`src/rtl/mem_port_arbiter.sv`:
```
// Shares one single-ported memory between instruction fetch and load/store,
// sequencing each access over a req/ack handshake with MEM given priority.
module mem_port_arbiter #(
  parameter int unsigned XLEN        = 32,
  parameter int unsigned TIMEOUT_CYC = 255,
  parameter int unsigned CNT_W       = 8
) (
  input  logic            clk,
  input  logic            reset,
  input  logic            IReqF,
  input  logic [XLEN-1:0] PCF,
  input  logic            HoldF,
  input  logic            FlushD,
  input  logic            DReqM,
  input  logic            MemWriteM,
  input  logic [XLEN-1:0] AddrM,
  input  logic [XLEN-1:0] WriteDataM,
  output logic [XLEN-1:0] InstrF,
  output logic [XLEN-1:0] ReadDataM,
  output logic            StallIF,
  output logic            StallMem,
  output logic            MemReq,
  output logic            MemWe,
  output logic [XLEN-1:0] MemAddr,
  output logic [XLEN-1:0] MemWData,
  input  logic [XLEN-1:0] MemRData,
  input  logic            MemAck,
  output logic            BusErr
);

  localparam logic [CNT_W-1:0] TO_LIM = CNT_W'(TIMEOUT_CYC);
  localparam bit               TO_EN  = (TIMEOUT_CYC != 0);

  typedef enum logic [1:0] {IDLE, IBUSY, DBUSY} state_e;

  state_e            state_q;
  logic [CNT_W-1:0]  cnt_q, cnt_d;
  logic              drop_q, ivalid_q, dvalid_q;
  logic              req_q, we_q, berr_q;
  logic [XLEN-1:0]   instr_q, rdata_q, addr_q, wdata_q;
  logic              timeout_c, done_c;
  logic [XLEN-1:0]   resp_c;

  // Completion: real ack wins; otherwise a timeout completes with zero data.
  always_comb begin
    cnt_d     = cnt_q + CNT_W'(1);
    timeout_c = TO_EN && (cnt_d == TO_LIM) && !MemAck;
    done_c    = (state_q != IDLE) && (MemAck || timeout_c);
    resp_c    = MemAck ? MemRData : '0;
  end

  always_ff @(posedge clk) begin
    if (reset) begin
      state_q  <= IDLE;
      cnt_q    <= '0;
      drop_q   <= 1'b0;
      ivalid_q <= 1'b0;
      dvalid_q <= 1'b0;
      req_q    <= 1'b0;
      we_q     <= 1'b0;
      berr_q   <= 1'b0;
      instr_q  <= '0;
      rdata_q  <= '0;
      addr_q   <= '0;
      wdata_q  <= '0;
    end else begin
      berr_q   <= 1'b0;
      dvalid_q <= 1'b0;
      if (ivalid_q && (!HoldF || FlushD)) ivalid_q <= 1'b0;

      case (state_q)
        IDLE: begin
          if (DReqM && !dvalid_q) begin
            state_q <= DBUSY;
            req_q   <= 1'b1;
            we_q    <= MemWriteM;
            addr_q  <= AddrM;
            wdata_q <= WriteDataM;
            cnt_q   <= '0;
          end else if (IReqF && !ivalid_q && !FlushD) begin
            state_q <= IBUSY;
            req_q   <= 1'b1;
            we_q    <= 1'b0;
            addr_q  <= PCF;
            cnt_q   <= '0;
          end
        end
        IBUSY, DBUSY: begin
          if (done_c) begin
            state_q <= IDLE;
            req_q   <= 1'b0;
            we_q    <= 1'b0;
            cnt_q   <= '0;
            berr_q  <= timeout_c;
            if (state_q == DBUSY) begin
              if (!we_q) rdata_q <= resp_c;
              dvalid_q <= 1'b1;
            end else if (drop_q || FlushD) begin
              drop_q <= 1'b0;
            end else begin
              instr_q  <= resp_c;
              ivalid_q <= 1'b1;
            end
          end else begin
            cnt_q <= cnt_d;
            // A redirect while fetching makes the returning word wrong-path.
            if (state_q == IBUSY && FlushD) drop_q <= 1'b1;
          end
        end
        default: state_q <= IDLE;
      endcase
    end
  end

  assign InstrF    = instr_q;
  assign ReadDataM = rdata_q;
  assign StallIF   = IReqF & ~ivalid_q;
  assign StallMem  = DReqM & ~dvalid_q;
  assign MemReq    = req_q;
  assign MemWe     = we_q;
  assign MemAddr   = addr_q;
  assign MemWData  = wdata_q;
  assign BusErr    = berr_q;

endmodule

```
`config.mk`:
```
export PLATFORM = ihp-sg13g2
export DESIGN_NAME = mem_port_arbiter
export DESIGN_NICKNAME = d
export VERILOG_FILES = /design/src/rtl/mem_port_arbiter.sv
export SDC_FILE = /design/constraint.sdc
export NUM_CORES = 1
export LEC_CHECK = 0
export BUFFER_PORTS_ARGS = -buffer_cell sg13g2_buf_2
export CORE_MARGIN = 20
export CORE_UTILIZATION = 37
export DETAILED_ROUTE_END_ITERATION = 8
export HOLD_SLACK_MARGIN = 0.02
export PLACE_DENSITY = 0.67
export SETUP_SLACK_MARGIN = 0.5
export SYNTH_ARGS = -nofsm -noshare
export SYNTH_HDL_FRONTEND = slang
export SYNTH_SLANG_ARGS = --single-unit
export TNS_END_PERCENT = 50
```
`constraint.sdc`:
```
create_clock -name clk -period 2.9 [get_ports clk]
set_input_delay 0.87 -clock clk [delete_from_list [all_inputs] [get_ports clk]]
set_output_delay 0.87 -clock clk [all_outputs]
set_load 0.01 [all_outputs]
```
Yosys cells after proc, flatten, opt, wreduce, memory -nomap -nowiden
Index checks and enable logic that the tools add are counted.
{"block": "totals", "output_inout_bits": 133, "input_bits": 136, "register_bits": 144, "word_cells": 87}
{"block": "classes", "n_eq_ne": 7, "bitwise": 9, "n_reduce_logical": 30, "mux": 28, "addsub": 1}
{"operator": "32-bit two-way mux", "n": 3}
{"operator": "8-bit two-way mux", "n": 3}
{"operator": "8-bit case mux with 2 select lines", "n": 1}
{"operator": "1-bit two-way mux", "n": 15}
{"operator": "4-bit AND reduction", "n": 3}
{"operator": "8-bit by 1-bit adder with 8-bit output (second input constant)", "n": 1}
{"operator": "8-bit == test (second input constant)", "n": 1}
{"operator": "2-bit AND reduction", "n": 4}
{"operator": "2-bit nonzero test", "n": 4}
{"operator": "1-bit logical AND", "n": 7}
{"operator": "1-bit NOT", "n": 7}
{"operator": "2-bit two-way mux", "n": 3}
{"operator": "1-bit logical NOT", "n": 5}
{"operator": "2-bit != test (second input constant)", "n": 2}
{"operator": "1-bit case mux with 2 select lines", "n": 2}
{"operator": "2-bit case mux with 2 select lines", "n": 1}
{"operator": "1-bit logical OR", "n": 3}
{"operator": "3-bit != test (second input constant)", "n": 1}
{"operator": "3-bit AND reduction", "n": 1}
{"operator": "3-bit OR reduction", "n": 1}
{"operator": "1-bit bitwise AND", "n": 2}
{"operator": "2-bit by 1-bit == test with 1-bit output (second input constant)", "n": 1}
{"operator": "2-bit == test (second input constant)", "n": 1}
{"operator": "2-bit logical NOT", "n": 1}
{"operator": "other kinds (2)", "n": 2}

Logic depth before layout (Yosys ltp)
Gate-level depths: netlist of the first run.
{"block": "depth", "word_depth": 8, "mapped_depth": 9, "ltp_nobuf": 7}

Least setup slack after synthesis of the first run
No wires, ideal clock.
{"block": "synth_path", "kind": "input to output", "startpoint": "input port DReqM", "endpoint": "output port StallMem", "cell_stages": 3, "slack_ps": 776, "required_time_ps": 2030, "arrival_ps": 1254, "n_path_buf": 1, "cell_sequence": "nand2_1 inv_2 buf_1"}
{"block": "synth_between", "elab_chain_cells": 1}
{"element": "start, declared", "line_no": "14", "text": "input logic DReqM,"}
{"element": "1-bit bitwise AND", "line_no": "118", "text": "assign StallMem = DReqM & ~dvalid_q;"}
{"element": "end, declared", "line_no": "21", "text": "output logic StallMem,"}
Every way passes these cells.

Worst setup path after layout of the first run
{"block": "layout_path", "startpoint": "input port IReqF", "endpoint": "output port StallIF"}
{"block": "layout_between", "elab_chain_cells": 1}
{"element": "start, declared", "line_no": "10", "text": "input logic IReqF,"}
{"element": "1-bit bitwise AND", "line_no": "117", "text": "assign StallIF = IReqF & ~ivalid_q;"}
{"element": "end, declared", "line_no": "20", "text": "output logic StallIF,"}
Every way passes these cells.

==> reports/qor.yml, run 1 <==
cts_sinks: 144
yosysSeqAreaShare: 0.586
viasPerCell: 4.97
cp.required_ps: 2030
drt_iter0_markers: 181
drv_fanout: 1
holdCritStartpoint: "MemWData[21]"
hold_end: "MemWData[21]"
grt_pass1_wl_um: 43600
whs_ps: 297
rr_endpoint: "InstrF[29]"
synth_comb_area_leader: "simple AND/OR/NAND/NOR gates"
grt_pass1_vias: 6163
slew_viol_final: 0
drv_cap: 0
slew_headroom: 0.826
ant_nets: 0
start_util: 0.384
cp_max_fo: 4
antenna_found_initial: 0
ctsHoldBuffers: 0
finalSetupViolations: 0
violations: "fanout limit"
ctsResizeCount: 0
htree_levels: 5
setup.worst_path.end_class: "primary output"
power.static_leakage_uw: 0.992
drive_gt1_frac: 0.279
synth_top_area_share: 0.586
route.metal3.wl_um: 13800
place_ws_ps: 694
synth_ff_type: "dfrbpq_1"
metal2_length_um: 15100
vias: 5770
dp_hpwl_um: 23800
synth.area.top_cells: "dfrbpq_1 (59%), nor2_1 (8.3%), a21o_1 (7.4%)"
clock_path_buffers: 3
die_area_um2: 48500
wl_per_cell_um: 25.1
crit_chain: "buf_2 -> nor2b_1 -> buf_2"
rr_worst_depth: 7
wl_um: 29100
row_count: 46
ys.warnings.count: 1
fin_crit_sh: 0.737
port-buffer-count: 268
die_h_um: 220
first_pass_iters: 5
max_stage_delay_ps: 200
finalCriticalPeriod_ps: 2140
grt_overflow_total: 0
synthTopCellsByCount: "dfrbpq_1 (144), nor2_1 (137), nand2_1 (107)"
die_w_um: 220
cp_slowest_cell: "nor2b_1"
synthCells: 678
num_tap_cells: 0
synth.area.mux_share: 0.0483
io_pins: 269
antenna_cells: 0
drc_errors: 0
clk_latency_ps: 370
ir_drop_uv: 4640
fin_skew_ps: 11.2
tritoncts: "done"
gp_congestion: 0.601
cts_setup_buffers: 0
critPathArrivalTime_ps: 1270
yosys.cell_count.top_type: "dfrbpq_1"
reg2reg_setup_slack_ps: 1310
synthSimpleGateAreaFrac: 0.203
synth_xor_area_frac: 0.00241
cp_common_cell: "buf_2"
grt_max_degree: 17
holdCritPathClass: "reg2reg"
power.total_uw: 5630
syn_to_final_growth_pct: 41.6
hold_path_depth: 2
rr_startpoint: "cnt_q[2]"
path_clk_slew_ps: 20
layout.nets: 1283
grt_usage: 0.0798
core_area_um2: 31300
ys_types: 27
avgSynthCellArea_um2: 17.7
worstSetupPathType: "in2out"
finalHoldViolations: 0
syn-cell-area_um2: 12000
rsz0062_at_grt: "no"
synth_seq_cells: 144
fin_ws_ps: 763
startpoint_type: "primary input"
synth_compound_area_frac: 0.114
status: "complete, but fails checks"
worst_slew_pin_slew_ps: 436
dr_wl_metal4_um: 270
yosysTopAreaCell: "dfrbpq_1"
cts_buffers: 49
clock.fmax_mhz: 468
root_buffer: "buf_8"
fin_tns_setup_ps: 0
power_density_nw_per_um2: 331
-- per-stage QoR --
step	util	area, um2	instances
after global routing	0.544	17000	1161
final	0.544	17000	1161
after CTS	0.544	17000	1161
after detailed placement	0.493	15400	1096
after floorplan	-	13100	821
after global placement	0.493	15400	1096
-- how the worst max path moves through the flow --
stage          startpoint          to  slack [ps]  depth (start not counted)
2_1_floorplan       DReqM    StallMem         780                          3
5_1_grt             DReqM    StallMem         720                          4
3_3_place_gp        IReqF     StallIF         770                          3
4_1_cts             IReqF     StallIF         760                          3
6_report            IReqF     StallIF         760                          3
3_5_place_dp        IReqF  MemAddr[4]         690                          8
-- sequential cells by signal (all words and copies together), names as in the netlist --
name       flops
BusErr         1
InstrF        32
MemAddr       32
MemReq         1
MemWData      32
MemWe          1
ReadDataM     32
cnt_q          8
drop_q         1
dvalid_q       1
ivalid_q       1
state_q        2
-- critical path: cells and delay by family --
kind	cells	cell delay [ps]
AND/OR/NAND/NOR	1	200
buffers and inverters	2	190
-- where the power goes --
part | switching, uW | internal [uW] | total (uW)
Combinational | 233 | 188 | 421
Sequential | 34.9 | 2820 | 2850
Clock | 709 | 1650 | 2360
Total | 977 | 4660 | 5630
-- cell type report --
class	instances	area [um2]
clock inverter	16	87.1
inverter	10	56.2
clock buffer	49	1500
multi-input combinational	472	4430
fill	1776	14300
tie	144	1050
sequential	144	7050
timing repair buffer	326	2860
-- per-layer routing --
| metal | vias up | track usage | part of all wire |
|---|---|---|---|
| Metal1 | 3159 | - | - |
| Metal2 | 2563 | 0.191 | 0.52 |
| Metal5 | - | 0 | 0 |
| Metal4 | 0 | 0 | 0.0093 |
| Metal3 | 48 | 0.135 | 0.47 |
-- kinds of logic after synthesis --
kind of cell,after synthesis
flip-flops,144
AO/OA/AOI/OAI,123
buffers and inverters,61
AND/OR/NAND/NOR,315
XOR/XNOR,2
multiplexers,32
other,1
-- cell usage in the layout (no fill, tap or decap), types with 32 or more instances in the layout --
cell type | Yosys | final
a21oi_1 | 40 | 40
nand2_1 | 107 | 107
a21o_1 | 70 | 70
nor3_1 | 44 | 44
mux2_1 | 32 | 32
dfrbpq_1 | 144 | 144
buf_1 | 33 | 55
buf_2 | 10 | 271
nor2_1 | 137 | 137
buf_8 | 4 | 33
tiehi | 1 | 144
Power figures use the tool's default switching activity.
==> run 2: changes to the inputs <==
Settings changed: ABC_AREA set to 1, PLACE_DENSITY 0.67 to 0.69.
Clock period 2.9 ns to 1.9 ns, I/O delays scaled along.
==> run 2 against run 1 <==
Against the previous run:
- the flow still finishes with violations (fanout limit)
- sequential cell count unchanged
- via count up 16%
- critical endpoint is now cnt_q[6]
- worst hold slack worse by 6.3 ps
- largest cell class unchanged
- combinational power up 120%
- largest power group unchanged
- first-iteration DRC count up 43%
- final cell count up 16%
- clock power up 53%
- sequential share of layout area down 4.4 points
- clock skew down 3.7 ps
- utilization up 2.5 points
==> reports/qor.yml, run 2 <==
start_util: 0.378  # -0.00588
grt.busiest_layer: "Metal2"
finalCriticalPeriod_ps: 1640
yosysTopAreaCell: "dfrbpq_1"
ir_drop_uv: 6720  # +45%
fin_util: 0.569  # +0.0247
power_density_nw_per_um2: 473  # +43%
critPathArrivalTime_ps: 1880  # +610 ps
slew_headroom: 0.900  # +0.0733
tritoncts: "done"
fin_skew_ps: 7.52  # -3.70 ps
drt_iter0_markers: 259  # +43%
use_metal2: 0.190  # -0.000478
clock.fmax_mhz: 609
drv_fanout: 1  # unchanged
setup.worst_path.end_class: "flip-flop"
grt_overflow_total: 0  # unchanged
grt_usage: 0.0818  # +0.00193
place_ws_ps: 45.6  # -648 ps
grt_pass1_wl_um: 47400  # +8.7%
layout.nets: 1474  # +15%
syn-cell-area_um2: 12700  # +5.5%
htree_levels: 5  # unchanged
die_h_um: 225  # +2.2%
synth_top_area_share: 0.556  # -0.0305
ys_types: 27  # unchanged
drive_gt1_frac: 0.357  # +0.0782
holdCritPathClass: "reg2reg"
fin_crit_sh: 0.865
grt_pass1_vias: 6876  # +12%
io_pins: 269  # unchanged
fin_ws_ps: 257  # -506 ps
cp_common_cell: "buf_1"
placed_cell_area_um2: 16400  # +5.9%
max_stage_delay_ps: 200  # about the same
row_count: 48  # +4.3%
finalHoldViolations: 0  # unchanged
drc_errors: 0  # unchanged
grt_max_degree: 17  # unchanged
rsz0062_at_grt: "yes"
cts_buffers: 49  # unchanged
yosys.cell_count.top_type: "dfrbpq_1"
power.static_leakage_uw: 1.04  # +4.8%
status: "complete, but fails checks"
path_clk_slew_ps: 30  # about the same
path_buf_inv: 11  # +9
synth_ff_type: "dfrbpq_1"
die_w_um: 225  # +2.2%
power.total_uw: 9020  # +60%
antenna_cells: 0  # unchanged
use_metal4: 0  # unchanged
ant_nets: 0  # unchanged
finalSetupViolations: 0  # unchanged
core_area_um2: 33500  # +7.1%
port-buffer-count: 268  # unchanged
fin_tns_setup_ps: 0  # unchanged
mostFrequentLayoutCell: "buf_2"
first_pass_iters: 4  # -1
antenna_found_initial: 0  # unchanged
gp_congestion: 0.616  # +2.4%
cp.required_ps: 2140  # +110 ps
startpoint_type: "flip-flop"
cp_slowest_cell: "dfrbpq_2"
gr-usage-metal3: 0.142  # +0.00714
worst_slew_pin_slew_ps: 252  # -184 ps
violations: "fanout limit"
drv_cap: 0  # unchanged
clock_path_buffers: 3  # unchanged
synth_seq_cells: 144  # unchanged
viasPerCell: 4.95  # -0.32%
wl_um: 32400  # +11%
cp_max_fo: 3  # -1
synthTopCellsByCount: "dfrbpq_1 (144), a21oi_1 (136), nor2_1 (113)"
worstSetupPathType: "reg2reg"
fillers: 1841  # +3.7%
syn_to_final_growth_pct: 50.3
ys.warnings.count: 1  # unchanged
root_buffer: "buf_8"
vias: 6698  # +16%
num_tap_cells: 0  # unchanged
synthCells: 791  # +17%
dp_hpwl_um: 25100  # +5.4%
crit_chain: "nand2_2 -> nor2_2 -> nand3_1 -> xnor2_1 -> buf_1 -> buf_1 -> buf_1 -> buf_2 -> buf_2 -> buf_1 -> buf_1 -> buf_1 -> buf_1 -> buf_1 -> buf_1 -> nand2_1 -> a21oi_1"
yosysSeqAreaShare: 0.556  # -0.0305
avgSynthCellArea_um2: 16.0  # -9.6%
slew_viol_final: 0  # unchanged
critical-path-top-delay-family: "buffers and inverters"
die_area_um2: 50700  # +4.5%
ctsHoldBuffers: 0  # unchanged
final_cell_area_um2: 19100  # +12%
wl_per_cell_um: 24.0  # -4.5%
final_cell_mix: "buf_2 (285), tiehi (144), dfrbpq_1 (140)"
cts_sinks: 144  # unchanged
clk_latency_ps: 370  # about the same
synth.area.top_cells: "dfrbpq_1 (56%), a21oi_1 (9.7%), nor2_1 (6.5%)"
run 2: cell types whose count changed after synthesis, sizes merged, moves of 5 or more:
cell and delta:
nand4 +21, inv +50, a21oi +96, a21o -70, nor2 -23, nand2 -14, nand2b -5, nor2b +65
mux2 -32, buf +10, nor3 -38, o21ai +55, and2 -5
run 2: report_power, final:
group	internal, uW	switching (uW)
Sequential	4390	79.5
Clock	2520	1100
Combinational	423	508
Total	7330	1690
run 2: routing by layer:
metal   routed length, um  part of all wire  up-vias
Metal1                  -                 -     3665
Metal2              16200              0.50     2925
Metal3              15500              0.48      108
Metal4                684             0.021        0
Metal5                  0                 0        -
run 2: final cells by class:
type,instances,area (um2),area share
clock buffer,49,1500,0.0788
clock inverter,16,87.1,0.00457
timing repair buffer,414,4160,0.218
sequential,144,7060,0.370
tie,144,1050,0.0548
inverter,60,341,0.0179
multi-input combinational,525,4880,0.256
run 2: final timing paths:
path | start | end | slack (ps) | cells after the start
setup / recovery | cnt_q[3] | cnt_q[6] | 260 | 17
hold / removal | InstrF[5] | InstrF[5] | 290 | 2
setup reg to reg | cnt_q[3] | cnt_q[6] | 260 | 17
hold reg to reg | InstrF[5] | InstrF[5] | 290 | 2
run 2: per-stage QoR:
stage                     hold WS [ps]  std cells
after floorplan                    287        934
after detailed placement           279       1238
after global placement             277       1237
after global routing               300       1352
final                              290       1352
after CTS                          287       1338
run 2: cell families after synthesis:
kind of cell	count (synthesis)	share of synthesized area
compound gates	206	0.148
xor+xnor	4	0.00458
buf+inv	121	0.0844
flops	144	0.556
other cells	1	0.000572
simple gates	315	0.207
run 2: worst register-to-register path, delay by kind of cell, from the launching register on:
family,cells,stage delay [ps]
buffers and inverters,11,780
AND/OR/NAND/NOR,4,320
flip-flops,1,200
XOR/XNOR,1,130
AO/OA/AOI/OAI,1,80
run 2: timing repair:
| item | CTS | global route |
|---|---|---|
| setup endpoints to repair | 71 | 90 |
| gates resized for setup | 18 | 104 |
| setup buffers | 35 | 14 |
| pin swaps | 6 | 16 |
| hold endpoints to repair | 0 | 0 |
==> run 3: changes to the inputs <==
Settings changed: PLACE_DENSITY 0.69 to 0.68.
==> run 3 against run 2 <==
Against the previous run:
- the run still ends with fanout limit unresolved
- via count decreased by 2.0%
- register-to-register slack improved by 100 ps
- clock skew up 5.0 ps
- combinational power up 4.7%
- clock-buffer cell count unchanged
- wire length rose by 0.31%
- worst hold slack lost 4.3 ps
- maximum frequency increased by 6.6%
- non-clock buffer count shrank 12
- utilization up 0.77 points
- critical path depth is 1 lower
- clock power is essentially flat
- critical endpoint unchanged
- highest routed layer unchanged
==> reports/qor.yml, run 3 (synthesis gave the netlist of run 2 again) <==
num_tap_cells: 0  # unchanged
htree_levels: 5  # unchanged
grt_pass1_wl_um: 47100  # -0.58%
setup.worst_path.end_class: "flip-flop"
cp_max_fo: 3  # unchanged
path_clk_slew_ps: 30  # about the same
layout.nets: 1462  # -0.81%
dp_cells: 1237  # -0.081%
metal2_length_um: 16400  # +1.2%
slew_viol_final: 0  # unchanged
power.static_leakage_uw: 1.03  # -1.4%
cts_buffers: 49  # unchanged
fin_tns_setup_ps: 0  # unchanged
power.total_uw: 9060  # +0.45%
cp.required_ps: 2150  # about the same
ir_drop_uv: 16700  # +150%
violations: "fanout limit"
tritoncts: "done"
clock_path_buffers: 3  # unchanged
io_pins: 269  # unchanged
drc_errors: 0  # unchanged
core_area_um2: 33500  # unchanged
clk_latency_ps: 370  # about the same
die_area_um2: 50700  # unchanged
critPathArrivalTime_ps: 1790  # -90 ps
grt_max_degree: 17  # unchanged
ant_nets: 0  # unchanged
antenna_cells: 0  # unchanged
dr_wl_metal4_um: 337  # -51%
grt_pass1_vias: 6909  # +0.48%
status: "complete, but fails checks"
finalHoldViolations: 0  # unchanged
wl_um: 32500  # +0.31%
cts_sinks: 144  # unchanged
first_pass_iters: 4  # unchanged
finalSetupViolations: 0  # unchanged
holdCritPathClass: "reg2reg"
start_util: 0.378  # unchanged
row_count: 48  # unchanged
startpoint_type: "flip-flop"
die_w_um: 225  # unchanged
finalCriticalPeriod_ps: 1540  # -101 ps
grt_usage: 0.0812  # -0.000550
drv_cap: 0  # unchanged
syn_to_final_growth_pct: 52.4
mostFrequentLayoutCell: "buf_2"
drive_gt1_frac: 0.380  # +0.0226
route.metal3.wl_um: 15700  # +1.6%
antenna_found_initial: 0  # unchanged
wl_per_cell_um: 24.2  # +1.2%
vias: 6565  # -2.0%
fin_crit_sh: 0.811  # -0.0533
drv_fanout: 1  # unchanged
gp_congestion: 0.629  # +2.1%
fin_skew_ps: 12.5  # +5.01 ps
slew_headroom: 0.857  # -0.0430
worstSetupPathType: "reg2reg"
worst_slew_pin_slew_ps: 359  # +108 ps
viasPerCell: 4.90  # -1.1%
drt_iter0_markers: 214  # -17%
rsz0062_at_grt: "yes"
final_cell_mix: "buf_2 (280), tiehi (144), dfrbpq_1 (140)"
power_density_nw_per_um2: 469  # -0.88%
port-buffer-count: 268  # unchanged
layout.cells.non_filler: 1340  # -0.89%
grt_overflow_total: 0  # unchanged
dp_hpwl_um: 25000  # -0.20%
clock.fmax_mhz: 649  # +6.6%
root_buffer: "buf_8"
die_h_um: 225  # unchanged
-- run 3: layout make-up --
cell class              count  area [um2]
clock buffers              49        1500
clock inverters            16        87.1
fillers                  1857       14200
inverters                  60         352
multi-input cells         525        5000
flip-flops and latches    144        7060
tie cells                 144        1050
repair buffers            402        4280
-- run 3: path summary, 6_finish.rpt --
check                                 from          to  slack, ps  cells past startpoint
worst max-delay path              cnt_q[2]    cnt_q[6]        360                     16
worst min-delay path            InstrF[15]  InstrF[15]        290                      2
worst max register to register    cnt_q[2]    cnt_q[6]        360                     16
worst min register to register  InstrF[15]  InstrF[15]        290                      2
-- run 3: power breakdown --
| part | total [uW] | internal (uW) | switching (uW) |
|---|---|---|---|
| clock | 3620 | 2520 | 1100 |
| sequential | 4470 | 4390 | 80.4 |
| combinational | 976 | 457 | 519 |
| total | 9060 | 7360 | 1700 |
-- run 3: critical path, cell delays in order, from the launching register on --
cell      delay [ps]
dfrbpq_2         190
nand2_2           70
nor2_2            80
nand3_1          130
xnor2_1          110
buf_1             90
buf_1             80
buf_1             80
buf_1             70
buf_1             70
buf_1             60
buf_1             60
buf_1             60
buf_1             60
buf_1             70
nand2_2           50
a21oi_2           70
-- run 3: per-stage QoR --
stage	util	hold WS, ps	setup WS, ps	cell area, um2
after floorplan	-	287	295	14000
after global placement	0.489	276	97.5	16400
after detailed placement	0.489	281	65.1	16400
after CTS	0.545	288	394	18300
after global routing	0.577	298	241	19300
final	0.577	286	359	19300
-- run 3: layer usage --
metal,GRT usage,vias up,share of wire
Metal5,0,-,0
Metal3,0.147,60,0.48
Metal2,0.181,2878,0.51
Metal4,0,0,0.010
Metal1,-,3627,-
-- run 3: repair_timing --
| action | CTS | global route |
|---|---|---|
| setup buffers | 24 | 14 |
| endpoints found under the setup margin | 83 | 98 |
| hold buffers | 0 | 0 |
| resized for setup | 21 | 134 |
| pin swaps | 5 | 19 |
